<file path="config.mk">
export PLATFORM = ihp-sg13g2
export DESIGN_NAME = stream_arb_mux
export DESIGN_NICKNAME = d
export VERILOG_FILES = /design/src/rtl/stream_arb_pkg.sv /design/src/rtl/rr_arbiter.sv /design/src/rtl/stream_arb_mux.sv
export SDC_FILE = /design/constraint.sdc
export NUM_CORES = 1
export LEC_CHECK = 0
export ABC_AREA = 1
export BUFFER_PORTS_ARGS = -buffer_cell sg13g2_buf_2
export CAP_MARGIN = 0
export CORE_ASPECT_RATIO = 0.7
export CORE_MARGIN = 20
export CORE_UTILIZATION = 53
export DETAILED_ROUTE_END_ITERATION = 10
export GPL_TIMING_DRIVEN = 0
export PLACE_DENSITY_LB_ADDON = 0.12
export SETUP_SLACK_MARGIN = 0.02
export SKIP_CTS_REPAIR_TIMING = 1
export SYNTH_ARGS = -nofsm -noshare
export SYNTH_HDL_FRONTEND = slang
export SYNTH_HIERARCHICAL = 1
export SYNTH_SLANG_ARGS = --single-unit
</file>
<file path="constraint.sdc">
create_clock -name clk -period 4.8 [get_ports clk]
set_clock_uncertainty 0.05 [all_clocks]
set_input_delay 0.96 -clock clk [delete_from_list [all_inputs] [get_ports clk]]
set_output_delay 0.96 -clock clk [all_outputs]
set_load 0.01 [all_outputs]
</file>
<file path="src/rtl/stream_arb_pkg.sv">
// Shared definitions for the stream arbitrated multiplexer:
// arbitration mode encoding and the channel-index width helper.
package stream_arb_pkg;

  localparam logic ARB_RR    = 1'b0;
  localparam logic ARB_FIXED = 1'b1;

  // Channel index width; a single channel still gets a 1-bit index.
  function automatic int calc_idw(input int n);
    return (n <= 1) ? 1 : $clog2(n);
  endfunction

endpackage

</file>
<file path="src/rtl/rr_arbiter.sv">
// Combinational N-way arbiter: round-robin from ptr, fixed lowest-index
// priority, or a hard lock onto locked_id. Returns one-hot grant plus index.
module rr_arbiter
  import stream_arb_pkg::*;
#(
  parameter int N   = 4,
  parameter int IDW = calc_idw(N)
) (
  input  logic [N-1:0]   req,
  input  logic [IDW-1:0] ptr,
  input  logic           mode,
  input  logic           lock,
  input  logic [IDW-1:0] locked_id,
  output logic [N-1:0]   grant,
  output logic [IDW-1:0] grant_id
);

  logic found;
  int   j;

  // Select the winning channel index; a lock overrides both modes.
  always_comb begin
    found    = 1'b0;
    grant_id = '0;
    j        = 0;
    if (lock) begin
      if (req[locked_id]) begin
        found    = 1'b1;
        grant_id = locked_id;
      end
    end else if (mode == ARB_FIXED) begin
      for (int i = 0; i < N; i++) begin
        if (!found && req[IDW'(i)]) begin
          found    = 1'b1;
          grant_id = IDW'(i);
        end
      end
    end else begin
      for (int i = 0; i < N; i++) begin
        j = int'(ptr) + i;
        if (j >= N) j = j - N;
        if (!found && req[IDW'(j)]) begin
          found    = 1'b1;
          grant_id = IDW'(j);
        end
      end
    end
  end

  // Expand the winning index to a one-hot grant (zero when nobody requests).
  always_comb begin
    grant = '0;
    if (found) grant[grant_id] = 1'b1;
  end

endmodule

</file>
<file path="src/rtl/stream_arb_mux.sv">
// N-channel arbitrated stream multiplexer with a registered valid/ready
// output slot carrying data and source index.
// Optional packet locking is enabled by defining STREAM_ARB_MUX_LOCK_EN,
// which adds in_last/out_last and holds the grant until a last beat.
//
// Handshake: a beat moves on a channel when in_valid[i] & in_ready[i] at a
// rising edge, and leaves the output slot when out_valid & out_ready. The
// slot accepts a new beat when empty or being popped in the same cycle.
module stream_arb_mux
  import stream_arb_pkg::*;
#(
  parameter int WIDTH = 32,
  parameter int N     = 4,
  parameter int IDW   = calc_idw(N)
) (
  input  logic               clk,
  input  logic               rst_n,
  input  logic               mode,
  input  logic [N-1:0]       in_valid,
  input  logic [N*WIDTH-1:0] in_data,
  output logic [N-1:0]       in_ready,
`ifdef STREAM_ARB_MUX_LOCK_EN
  input  logic [N-1:0]       in_last,
`endif
  output logic               out_valid,
  output logic [WIDTH-1:0]   out_data,
  output logic [IDW-1:0]     out_id,
  input  logic               out_ready,
`ifdef STREAM_ARB_MUX_LOCK_EN
  output logic               out_last,
`endif
  output logic [IDW-1:0]     dbg_ptr,
  output logic               dbg_locked
);

  logic [N-1:0]   grant;
  logic [IDW-1:0] grant_id;
  logic [IDW-1:0] ptr_q, ptr_d;
  logic           lock_q, lock_d;
  logic [IDW-1:0] lock_id_q, lock_id_d;
  logic           slot_free;
  logic           xfer;
  logic           is_last;

  rr_arbiter #(.N(N), .IDW(IDW)) u_arb (
    .req       (in_valid),
    .ptr       (ptr_q),
    .mode      (mode),
    .lock      (lock_q),
    .locked_id (lock_id_q),
    .grant     (grant),
    .grant_id  (grant_id)
  );

  // Offer the grant only when the output slot can take a beat and not in reset.
  always_comb begin
    slot_free = !out_valid || out_ready;
    in_ready  = (rst_n && slot_free) ? grant : '0;
    xfer      = |in_ready;
  end

  // Whether the beat being granted closes its packet.
  always_comb begin
`ifdef STREAM_ARB_MUX_LOCK_EN
    is_last = in_last[grant_id];
`else
    is_last = 1'b1;
`endif
  end

  // Round-robin pointer moves past the winner only when a packet completes.
  always_comb begin
    ptr_d = ptr_q;
    if (xfer && (mode == ARB_RR) && is_last) begin
      ptr_d = (grant_id == IDW'(N - 1)) ? '0 : grant_id + 1'b1;
    end
  end

  // Lock next-state: engage on a non-last beat, release on the last one.
  always_comb begin
`ifdef STREAM_ARB_MUX_LOCK_EN
    lock_d    = lock_q;
    lock_id_d = lock_id_q;
    if (xfer) begin
      lock_d    = !is_last;
      lock_id_d = grant_id;
    end
`else
    lock_d    = 1'b0;
    lock_id_d = '0;
`endif
  end

  // Arbitration state registers: pointer and lock.
  always_ff @(posedge clk) begin
    if (!rst_n) begin
      ptr_q     <= '0;
      lock_q    <= 1'b0;
      lock_id_q <= '0;
    end else begin
      ptr_q     <= ptr_d;
      lock_q    <= lock_d;
      lock_id_q <= lock_id_d;
    end
  end

  // Output slot: load on transfer, empty on pop without refill.
  always_ff @(posedge clk) begin
    if (!rst_n) begin
      out_valid <= 1'b0;
      out_data  <= '0;
      out_id    <= '0;
`ifdef STREAM_ARB_MUX_LOCK_EN
      out_last  <= 1'b0;
`endif
    end else if (xfer) begin
      out_valid <= 1'b1;
      out_data  <= in_data[grant_id*WIDTH +: WIDTH];
      out_id    <= grant_id;
`ifdef STREAM_ARB_MUX_LOCK_EN
      out_last  <= is_last;
`endif
    end else if (out_ready) begin
      out_valid <= 1'b0;
    end
  end

  // Expose arbitration state for observation.
  always_comb begin
    dbg_ptr    = ptr_q;
    dbg_locked = lock_q;
  end

endmodule

</file>
# ---- Yosys cells after proc, flatten, opt, wreduce, memory -nomap -nowiden
# Index checks and enable logic that the tools add are counted.
# W data, S select, Z words.
dict set report classes {
  n_bitwise 1
  shift 1
  eq_ne 1
  muxes 44
  n_addsub 8
  n_reduce_logical 15
  n_lt_le_gt_ge 10
}
# cell n
set op_table {}
lappend op_table {{$shiftx A128 B8 Y32} 1}
lappend op_table {{$mux W2} 14}
lappend op_table {{$mux W1} 23}
lappend op_table {{$lt A2 B4 Y1 const B} 4}
lappend op_table {{$ge A3 B3 Y1 const B} 3}
lappend op_table {{$bmux W1 S2} 4}
lappend op_table {{$mux W4} 2}
lappend op_table {{$sub A2 B1 Y2 const B} 4}
lappend op_table {{$logic_and A1 B1 Y1} 7}
lappend op_table {{$add A2 B2 Y3 const B} 2}
lappend op_table {{$logic_not A1 Y1} 5}
lappend op_table {{$reduce_or A4 Y1} 1}
lappend op_table {{$add A2 B1 Y3 const B} 1}
lappend op_table {{$ge A2 B3 Y1 const B} 1}
lappend op_table {{$lt A2 B3 Y1 const B} 1}
lappend op_table {{$add A2 B1 Y2 const B} 1}
lappend op_table {{$demux W1 S2} 1}
lappend op_table {{$eq A2 B2 Y1 const B} 1}
lappend op_table {{$ge A2 B1 Y1 const B} 1}
lappend op_table {{$reduce_bool A2 Y1} 1}
lappend op_table {{$logic_or A1 B1 Y1} 1}
lappend op_table {{$not A1 Y1} 1}
dict set report word_totals {
  inputBits 136
  output_inout_bits 42
  word_cells 84
  reg_bits 37
}

# ---- Logic depth before layout (Yosys ltp)
# Gate-level depths: netlist (run 1).
dict set report depth {
  depth_word 28
  mapped_depth 18
}

# ---- Cells and area by module
# The synthesis (run 1) kept the hierarchy.
# mod area_each_um2 n_inst cells_each
set by_module_without_submodules {}
lappend by_module_without_submodules {stream_arb_mux 5160.8 1 425}
lappend by_module_without_submodules {rr_arbiter 743.9 1 87}

# ---- Worst setup path before layout (run 1)
# No wires, ideal clock.
dict set report synth_timing {
  path_kind {in2out}
  startpoint {in in_valid[1]}
  endpoint {out in_ready[3]}
  required_ps 3790
  setup_slack_ps 2068
  cell_stages 11
  arrival_ps 1722
  path_cell_list {inv_1 -> nor2_1 -> nor2_1 -> nor2_1 -> nor2_2 -> nand2_2 -> a21oi_2 -> nand2_2 -> nand2_2 -> nor2b_1 -> nor2b_1}
}
dict set report synth_between {
  elab_chain_len 23
}
# element line_no
set synth_lines {}
lappend synth_lines {{from (decl)} stream_arb_mux.sv:19} ;# input logic [N-1:0] in_valid,
lappend synth_lines {{$bmux W1 S2} rr_arbiter.sv:42} ;# if (!found && req[IDW'(j)]) begin
lappend synth_lines {{$mux W1 (not written as such) (2 in series)} rr_arbiter.sv:42}
lappend synth_lines {{$mux W1} rr_arbiter.sv:42}
lappend synth_lines {{$mux W1} rr_arbiter.sv:31} ;# end else if (mode == ARB_FIXED) begin
lappend synth_lines {{$logic_not A1 Y1} rr_arbiter.sv:42}
lappend synth_lines {{$logic_and A1 B1 Y1} rr_arbiter.sv:42}
lappend synth_lines {{$mux W1} rr_arbiter.sv:42}
lappend synth_lines {{$mux W1} rr_arbiter.sv:31}
lappend synth_lines {{[8 not listed]} --}
lappend synth_lines {{net grant_id[0]} stream_arb_mux.sv:37} ;# logic [IDW-1:0] grant_id;
lappend synth_lines {{$lt A2 B3 Y1 (not written as such) or $ge A2 B1 Y1 (tied branches)} rr_arbiter.sv:53} ;# if (found) grant[grant_id] = 1'b1;
lappend synth_lines {{$logic_and A1 B1 Y1 (not written as such)} rr_arbiter.sv:53}
lappend synth_lines {{$mux W1 (not written as such)} rr_arbiter.sv:53}
lappend synth_lines {{$demux W1 S2 (*)} rr_arbiter.sv:53}
lappend synth_lines {{$mux W4 (*)} rr_arbiter.sv:53}
lappend synth_lines {{net grant[3]} stream_arb_mux.sv:36} ;# logic [N-1:0] grant;
lappend synth_lines {{$mux W4 (*)} stream_arb_mux.sv:58} ;# in_ready = (rst_n && slot_free) ? grant : '0;
lappend synth_lines {{to (decl)} stream_arb_mux.sv:21} ;# output logic [N-1:0] in_ready,
# The timed path passes the listed nets; every way through them passes the cells marked *. The select of a mux whose other input is x is not followed.

# ---- Worst setup path after layout (run 1)
dict set report layout_timing {
  startpoint {in in_valid[0]}
  endpoint {out in_ready[0]}
}
dict set report layout_between {
  elab_chain_len 23
}
# element line_no
set layout_lines {}
lappend layout_lines {{$bmux W1 S2} rr_arbiter.sv:42}
lappend layout_lines {{$mux W1 (not written as such) (2 in series)} rr_arbiter.sv:42}
lappend layout_lines {{$mux W1} rr_arbiter.sv:42}
lappend layout_lines {{$mux W1} rr_arbiter.sv:31}
lappend layout_lines {{$logic_not A1 Y1} rr_arbiter.sv:42}
lappend layout_lines {{$logic_and A1 B1 Y1} rr_arbiter.sv:42}
lappend layout_lines {{$mux W1} rr_arbiter.sv:42}
lappend layout_lines {{$mux W1} rr_arbiter.sv:31}
lappend layout_lines {{[8 not listed]} --}
lappend layout_lines {{net grant_id[1]} stream_arb_mux.sv:37}
lappend layout_lines {{$lt A2 B3 Y1 (not written as such) or $ge A2 B1 Y1 (tied branches)} rr_arbiter.sv:53}
lappend layout_lines {{$logic_and A1 B1 Y1 (not written as such)} rr_arbiter.sv:53}
lappend layout_lines {{$mux W1 (not written as such)} rr_arbiter.sv:53}
lappend layout_lines {{$demux W1 S2 (*)} rr_arbiter.sv:53}
lappend layout_lines {{$mux W4 (*)} rr_arbiter.sv:53}
lappend layout_lines {{net grant[0]} stream_arb_mux.sv:36}
lappend layout_lines {{$mux W4 (*)} stream_arb_mux.sv:58}
# Marks and branches as above.

==> results of run 1 <==
==> power breakdown <==
part | internal [W] | switching (W)
registers | 0.000492 | 0.0000213
clock network | 0.0000706 | 0.0000758
logic | 0.000209 | 0.000236
total | 0.000772 | 0.000333
==> through the flow <==
| stage | utilization | instances | hold slack (ns) | setup WS (ns) |
|---|---|---|---|---|
| floorplan | - | 559 | 0.263 | 2.07 |
| global placement | 0.750 | 735 | 0.250 | 1.85 |
| detailed placement | 0.773 | 768 | 0.259 | 1.79 |
| CTS | 0.787 | 780 | 0.271 | 1.78 |
| global route | 0.787 | 780 | 0.282 | 1.62 |
| finish | 0.787 | 780 | 0.268 | 1.77 |
==> cell usage after synthesis, types with 3 or more instances <==
cell type	number	area, sq um
nand3_1	6	54.4
nor2b_1	35	318
a21oi_1	37	336
nor3_1	8	72.6
nand2_1	95	689
buf_2	8	72.6
inv_1	76	414
inv_2	3	21.8
nor2_1	26	189
nor2_2	3	32.7
nand2b_1	34	308
dfrbpq_1	37	1810
buf_1	13	94.3
o21ai_1	63	572
a22oi_1	33	358
buf_8	10	236
nand2_2	5	54.4
and2_1	5	45.4
==> worst max-delay path, stage by stage <==
cell     delay, ns
buf_2         0.08
nor2_2        0.05
nor2_1        0.15
nand2_1       0.10
o21ai_1       0.06
nand3_1       0.14
nand2_1       0.07
nand2_2       0.09
nor2_1        0.10
nor2b_1       0.12
buf_2         0.09
==> worst min path at each step <==
stage | startpoint | endpoint | slack [ns]
floorplan | out_data[20] | out_data[20] | 0.26
global placement | out_data[14] | out_data[14] | 0.25
detailed placement | out_id[0] | out_id[0] | 0.26
CTS | out_id[0] | out_id[0] | 0.27
global route | out_data[14] | out_data[14] | 0.28
finish | out_id[0] | out_id[0] | 0.27
==> flip-flops by register name (all words and copies together) (netlist names) <==
register and flops:
out_valid 1, out_id 2, out_data 32, dbg_ptr 2
==> layer usage <==
layer | part of all wire | vias to the layer above
Metal2 | 0.49 | 1892
Metal1 | - | 2138
Metal4 | 0.050 | 5
Metal5 | 0.0025 | -
Metal3 | 0.46 | 183
==> kinds of logic after synthesis <==
kind of cell,after synthesis,share of synthesized area
and+or+nand+nor,220,0.305
xor gates and xnor gates,3,0.00737
other,2,0.00246
AOI/OAI and AO/OA,135,0.219
DFF,37,0.307
buffers and inverters,115,0.159
==> layout make-up <==
type | count | area, sq um
plain buffers | 34 | 477
clock buffers | 9 | 131
clock inverters | 3 | 16.3
fillers | 530 | 2230
inverters | 81 | 464
multi-input cells | 358 | 3140
flip-flops and latches | 37 | 1810
tie cells | 49 | 356
repair buffers | 209 | 1840
==> qor.yml, run 1 <==
routed-via-count: 4218
drt_iter0_markers: 271
synth_cell_types: 29
grt_pass1_vias: 4262
grt_max_degree: 9
crit_arrival_ns: 2.02
diodes: 0
finalMaxSlewViolations: 0
maxSlewHeadroom: 0.904
status: "finished clean"
die_w_um: 166
metal3_length_mm: 8.47
taps: 0
synth_area_per_cell_sq_um: 11.5
crit_required_ns: 3.79
grt_use_metal4: 0.00377
placedInstanceArea_sq_um: 8080
vdd_drop_max_uv: 3490
port_buffers: 176
start_util: 0.565
cts-root-buf: "buf_4"
busiest_layer: "Metal2"
powerDensity_nw_per_um2: 134
path_max_fanout: 5
p_total_w: 0.00111
dp_hpwl_mm: 15.8
nNetsFinal: 915
viasPerCell: 5.41
p_leak_nw: 188
cp-startpoint: "in_valid[0]"
grt_util_all_layers: 0.117
io_pins: 178
holdCritPathClass: "flip-flop to flip-flop"
wl_per_cell_um: 23.7
wl_metal2_mm: 9.07
ant_nets: 0
reg2reg_depth: 18
cts.sinks: 37
finalSetupTns_ns: 0
drc: 0
clk_latency_ns: 0.23
ys_seq_area_frac: 0.307
clk_pin_slew_ns: 0.04
cts_inserted_buffers: 9
layout_common_cells: "184 x buf_2, 95 x nand2_1, 79 x inv_1, 63 x o21ai_1, 46 x buf_1"
fmax_mhz: 330
drive_above_1_share: 0.283
core_sq_um: 10500
dr.pass1.iters: 5
fp.dieH_um: 128
rr_startpoint: "dbg_ptr[0]"
area_delta_synth_final_pct: 39.4
synthCells: 512
ff2ff_setup_slack_ns: 2.40
grt_pass1_wl_mm: 28.1
endpoint: "in_ready[0]"
place_congestion: 0.623
worst_pin_slew_ns: 0.241
grt_overflow_total: 0
htreeDepth: 3
rows: 22
holdPathStages: 2
drt_wl_total_mm: 18.5
crit_type: "input pin to primary output"
synth.cell_area_sq_um: 5910
rr_endpoint: "out_data[9]"
final_area_sq_um: 8230
cp-end-kind: "primary output"
dieArea_sq_um: 21300
rsz0062_at_grt: "false"
synth_seq_cells: 37
yosysWarnings: 4
finalCritPeriodShare: 0.631
grt_use_metal3: 0.193
min_period_ns: 3.03
metal2_usage: 0.284
cap_viol_max_count: 0
antenna_found_initial: 0
fanout_violations: 0
cts_tree: "built"
cts.path.max_buffers: 2
cp-start-kind: "input pin"
layout_commonest_cell: "buf_2"
setup-violations-final: 0
synthFlopType: "dfrbpq_1"
hold_violations: 0
wl_metal4_um: 929
No activity file was read; power rests on OpenSTA's default activity.
==> inputs of run 2 (changes only) <==
- CORE_UTILIZATION: 53 -> 45
- clock period: 4.8 -> 2.5 ns (I/O delays scaled with it)
==> qor.yml, run 2 (same netlist as run 1, synthesis figures left out) <==
clk_latency_ns: 0.22  # was 0.23 ns
routed-via-count: 4025  # was 4218
combPwrFrac: 0.402  # was 0.403
grt_pass1_wl_mm: 27.5  # was 28.1 mm
p_total_w: 0.00211  # was 0.00111 W
taps: 0  # unchanged
cp-startpoint: "dbg_ptr[0]"  # was in_valid[0]
p_switching_w: 0.000624  # was 0.000333 W
rr_startpoint: "dbg_ptr[0]"  # unchanged
path_max_fanout: 8  # was 5
setup-violations-final: 0  # unchanged
crit_arrival_ns: 2.32  # was 2.02 ns
viasPerCell: 5.15  # was 5.41
holdCritPathClass: "flip-flop to flip-flop"  # unchanged
hold_start: "out_id[0]"  # unchanged
powerDensity_nw_per_um2: 256  # was 134 nW/um^2
status: "finished clean"  # unchanged
whs_ns: 0.269  # was 0.268 ns
fmax_mhz: 443
cp_slowest_cell: "dfrbpq_2"  # was nor2_1
drc: 0  # unchanged
fillCellCount: 741  # was 530
wl_per_cell_um: 23.6  # was 23.7 um
vdd_drop_max_uv: 4510  # was 3490 uV
crit_type: "flip-flop to flip-flop"  # was input pin to primary output
endpoint: "out_data[0]"  # was in_ready[0]
cts_inserted_buffers: 9  # unchanged
layout_commonest_cell: "buf_2"  # unchanged
htreeDepth: 3  # unchanged
crit_chain: "buf_16, buf_2, xnor2_1, nor2_2, nor2_2, nand2_2, a21oi_2, nand2_2, nand2_2, buf_8, buf_2, buf_8, buf_2, buf_4, buf_2, o21ai_1, a22oi_1, nand2_1, nor2b_1"  # was buf_2, nor2_2, nor2_1, nand2_1, o21ai_1, nand3_1, nand2_1, nand2_2, nor2_1, nor2b_1, buf_2
p_leak_nw: 293  # was 188 nW
cap_viol_max_count: 0  # unchanged
dieArea_sq_um: 24000  # was 21300 sq um
grt_util_all_layers: 0.103  # was 0.117
path_common_cell: "buf_2"
ant_nets: 0  # unchanged
min_period_ns: 2.26
power_frac_seq: 0.468  # was 0.465
largest_register_ffs: 32  # unchanged
crit_required_ns: 2.56  # was 3.79 ns
core_sq_um: 12400  # was 10500 sq um
nNetsFinal: 916  # was 915
fanout_violations: 0  # unchanged
clock_power_share: 0.131  # was 0.132
cts-root-buf: "buf_4"  # unchanged
critPathMaxStageDelay_ns: 0.24  # was 0.15 ns
fp.dieH_um: 136  # was 128 um
die_w_um: 177  # was 166 um
finalCritPeriodShare: 0.903
grt_overflow_total: 0  # unchanged
top_register: "out_data"  # unchanged
layout_common_cells: "188 x buf_2, 95 x nand2_1, 79 x inv_1, 63 x o21ai_1, 43 x buf_1"  # was 184 x buf_2, 95 x nand2_1, 79 x inv_1, 63 x o21ai_1, 46 x buf_1
clk_pin_slew_ns: 0.04  # about the same
cts_tree: "built"  # unchanged
dr.pass1.iters: 4  # was 5
dp_hpwl_mm: 15.9  # was 15.8 mm
cts.sinks: 37  # unchanged
area_delta_synth_final_pct: 39.6  # was 39.4%
drive_above_1_share: 0.289  # was 0.283
antenna_found_initial: 0  # unchanged
cp-end-kind: "flip-flop"  # was primary output
preCtsSetupSlack_ns: -0.172  # was 1.79 ns
grt_max_degree: 9  # unchanged
cts.path.max_buffers: 2  # unchanged
worst_pin_slew_ns: 0.227  # was 0.241 ns
drt_iter0_markers: 236  # was 271
switching_share: 0.296  # was 0.302
start_util: 0.478  # was 0.565
rows: 24  # was 22
io_pins: 178  # unchanged
finalMaxSlewViolations: 0  # unchanged
drt_wl_total_mm: 18.4  # was 18.5 mm
cp-start-kind: "flip-flop"  # was input pin
maxSlewHeadroom: 0.909  # was 0.904
grt_pass1_vias: 4186  # was 4262
reg2reg_depth: 19  # was 18
p_int_w: 0.00149  # was 0.000772 W
place_congestion: 0.623  # about the same
hold_violations: 0  # unchanged
diodes: 0  # unchanged
fin_ws_ns: 0.242  # was 1.77 ns
rr_endpoint: "out_data[0]"  # was out_data[9]
ff2ff_setup_slack_ns: 0.24  # was 2.40 ns
port_buffers: 176  # unchanged
rsz0062_at_grt: "false"  # unchanged
==> run 2: changes by cell type in the layout (fill, tap and decap cells not counted) <==
| cell | before | now |
|---|---|---|
| dfrbpq_1 | 37 | 36 |
| dfrbpq_2 | 0 | 1 |
| buf_1 | 46 | 43 |
| buf_2 | 184 | 188 |
==> run 2: worst min path at each step <==
stage,to,cells after the start
after floorplan,out_data[20],2
after global placement,out_data[14],2
after detailed placement,out_data[14],2
after CTS,out_data[14],2
after global routing,out_id[0],2
final,out_id[0],2
==> run 2: final cells by class <==
| type | instances | area [sq um] | area share |
|---|---|---|---|
| clock buffers | 9 | 131 | 0.0158 |
| plain buffers | 34 | 477 | 0.0579 |
| inverters | 81 | 464 | 0.0563 |
| clock inverters | 3 | 16.3 | 0.00198 |
| flip-flops and latches | 37 | 1810 | 0.220 |
| repair buffers | 210 | 1850 | 0.224 |
| tie cells | 49 | 356 | 0.0431 |
| multi-input cells | 358 | 3140 | 0.380 |
==> run 2: power by group through the flow <==
stage | clock, W | combinational, W | sequential, W
after detailed placement | 0 | 0.000841 | 0.000996
after CTS | 0.000284 | 0.000843 | 0.000987
after global routing | 0.000305 | 0.000935 | 0.000993
after global placement | 0 | 0.000786 | 0.000991
final | 0.000276 | 0.000848 | 0.000987
after floorplan | 0 | 0.000498 | 0.00101
==> run 2: metrics by stage <==
step                      setup TNS, ns  std cells   util  area (sq um)
after floorplan                       0        559      -          6250
after global placement                0        735  0.634          7840
after detailed placement          -1.23        768  0.654          8080
after CTS                         -1.35        780  0.665          8230
after global routing                  0        781  0.667          8250
final                                 0        781  0.667          8250
==> run 2: worst max-delay path, delay by kind of cell (launching register included) <==
kind	cells	cell delay, ns
xor gates and xnor gates	1	0.17
buffers and inverters	8	0.93
DFF	1	0.24
and+or+nand+nor	7	0.49
AOI/OAI and AO/OA	3	0.26
==> run 2: per-layer routing <==
layer,global-route usage,part of all wire,up-vias,wire length (um)
Metal1,-,-,2144,-
Metal2,0.250,0.50,1766,9170
Metal3,0.172,0.46,108,8540
Metal4,0,0.035,7,637
Metal5,0,0.0028,-,51
==> inputs of run 3 (changes only) <==
- CELL_PAD_IN_SITES_DETAIL_PLACEMENT: not set -> 0
- CELL_PAD_IN_SITES_GLOBAL_PLACEMENT: not set -> 1
- CORE_UTILIZATION: 45 -> 31
==> qor.yml, run 3 (same netlist as run 1, synthesis figures left out) <==
rows: 29  # was 24
cp_slowest_cell: "dfrbpq_2"  # unchanged
crit_buf_inv: 9  # was 8
ant_nets: 0  # unchanged
wl_metal2_mm: 9.49  # was 9.17 mm
viasPerCell: 4.97  # was 5.15
dieArea_sq_um: 31900  # was 24000 sq um
holdCritPathClass: "flip-flop to flip-flop"  # unchanged
crit_required_ns: 2.51  # was 2.56 ns
cts.sinks: 37  # unchanged
place_congestion: 0.607  # was 0.623
cp-end-kind: "flip-flop"  # unchanged
cap_viol_max_count: 0  # unchanged
p_switching_w: 0.000660  # was 0.000624 W
rsz0062_at_grt: "false"  # unchanged
taps: 0  # unchanged
critPathTopFamily: "buffers and inverters"  # unchanged
grt_util_all_layers: 0.0817  # was 0.103
grt_pass1_vias: 4317  # was 4186
dp_cells: 768  # unchanged
fmax_mhz: 444  # was 443 MHz
min_period_ns: 2.25  # was 2.26 ns
drt_wl_total_mm: 19.7  # was 18.4 mm
grt_max_degree: 9  # unchanged
crit_arrival_ns: 2.26  # was 2.32 ns
core_sq_um: 18000  # was 12400 sq um
nNetsFinal: 917  # was 916
crit_chain: "buf_16, buf_2, xnor2_1, buf_1, nand2_1, nand2_1, nand2_1, nand3_1, nand2_2, nand2_2, buf_8, buf_2, buf_8, buf_2, buf_4, buf_2, o21ai_1, a22oi_1, nand2_1, nor2b_1"  # was buf_16, buf_2, xnor2_1, nor2_2, nor2_2, nand2_2, a21oi_2, nand2_2, nand2_2, buf_8, buf_2, buf_8, buf_2, buf_4, buf_2, o21ai_1, a22oi_1, nand2_1, nor2b_1
final_util: 0.462  # was 0.667
top_register: "out_data"  # unchanged
wl_metal4_um: 90  # was 637 um
drive_above_1_share: 0.289  # about the same
antenna_found_initial: 0  # unchanged
multiInputGateArea_sq_um: 3140  # unchanged
p_leak_nw: 634  # was 293 nW
cts_tree: "built"  # unchanged
vdd_drop_max_uv: 3830  # was 4510 uV
layout_common_cells: "188 x buf_2, 95 x nand2_1, 79 x inv_1, 63 x o21ai_1, 44 x buf_1"  # was 188 x buf_2, 95 x nand2_1, 79 x inv_1, 63 x o21ai_1, 43 x buf_1
powerDensity_nw_per_um2: 274  # was 256 nW/um^2
crit_type: "flip-flop to flip-flop"  # unchanged
power_frac_seq: 0.434  # was 0.468
wl_per_cell_um: 25.1  # was 23.6 um
io_pins: 178  # unchanged
clk_latency_ns: 0.18  # was 0.22 ns
fp.dieH_um: 155  # was 136 um
fin_cells: 782  # was 781
dr.pass1.iters: 4  # unchanged
maxSlewHeadroom: 0.908  # was 0.909
cp-start-kind: "flip-flop"  # unchanged
cts_inserted_buffers: 9  # unchanged
finalMaxSlewViolations: 0  # unchanged
path_max_fanout: 8  # unchanged
hold_violations: 0  # unchanged
finalCritPeriodShare: 0.901  # was 0.903
worst_pin_slew_ns: 0.229  # was 0.227 ns
p_int_w: 0.00162  # was 0.00149 W
cts.path.max_buffers: 2  # unchanged
die_w_um: 205  # was 177 um
critPathMaxStageDelay_ns: 0.23  # was 0.24 ns
fillCellCount: 1242  # was 741
regArea_sq_um: 1810  # unchanged
clock_power_share: 0.193  # was 0.131
status: "finished clean"  # unchanged
switching_share: 0.289  # was 0.296
grt_pass1_wl_mm: 29.0  # was 27.5 mm
p_total_w: 0.00228  # was 0.00211 W
combPwrFrac: 0.374  # was 0.402
fanout_violations: 0  # unchanged
routed-via-count: 3890  # was 4025
grt_overflow_total: 0  # unchanged
drc: 0  # unchanged
metal3_length_mm: 10.1  # was 8.54 mm
layout_commonest_cell: "buf_2"  # unchanged
drt_iter0_markers: 132  # was 236
whs_ns: 0.263  # was 0.269 ns
area_delta_synth_final_pct: 41.1  # was 39.6%
htreeDepth: 3  # unchanged
start_util: 0.327  # was 0.478
port_buffers: 176  # unchanged
diodes: 0  # unchanged
clk_pin_slew_ns: 0.03  # was 0.04 ns
dp_hpwl_mm: 17.0  # was 15.9 mm
largest_register_ffs: 32  # unchanged
setup-violations-final: 0  # unchanged
cts-root-buf: "buf_8"  # was buf_4
-- run 3: cell count changes in the layout (fill, tap and decap cells not counted) --
cell,change
buf_8,+9
buf_1,+1
buf_4,-9
-- run 3: worst paths after layout --
check	start	end	slack (ns)	cells past startpoint
setup / recovery	dbg_ptr[0]	out_data[8]	0.25	20
hold / removal	out_data[12]	out_data[12]	0.26	2
setup reg to reg	dbg_ptr[0]	out_data[8]	0.25	20
hold reg to reg	out_data[12]	out_data[12]	0.26	2
-- run 3: final cells by class --
cell class | instances | area share
multi-input combinational | 358 | 0.376
timing repair buffer | 211 | 0.223
sequential | 37 | 0.218
buffer | 34 | 0.0572
inverter | 81 | 0.0557
tie | 49 | 0.0427
clock buffer | 9 | 0.0255
clock inverter | 3 | 0.00196
-- run 3: tightest hold or removal path, stage by stage, from the launching register on --
cell and delay, ns:
dfrbpq_1 0.17, nor2_1 0.06, nor3_1 0.04
-- run 3: power by group through the flow --
| stage | logic [W] | clock network (W) | registers, W |
|---|---|---|---|
| final | 0.000853 | 0.000440 | 0.000990 |
| after detailed placement | 0.000853 | 0 | 0.000998 |
| after global routing | 0.000951 | 0.000475 | 0.00100 |
| after floorplan | 0.000498 | 0 | 0.00101 |
| after global placement | 0.000808 | 0 | 0.000992 |
| after CTS | 0.000856 | 0.000451 | 0.000991 |
-- run 3: per-layer routing --
layer,GRT usage,part of all wire
Metal2,0.172,0.48
Metal3,0.156,0.51
Metal4,0,0.0046
Metal5,0,0
-- run 3: stage by stage --
step / setup WS [ns] / instance area (sq um) / TNS [ns]
3_5_place_dp: -0.280 / 8080 / -2.02
5_1_grt: 0.0375 / 8340 / 0
6_report: 0.248 / 8340 / 0
4_1_cts: -0.237 / 8310 / -1.68
2_1_floorplan: 0.688 / 6250 / 0
3_3_place_gp: 0.423 / 7840 / 0
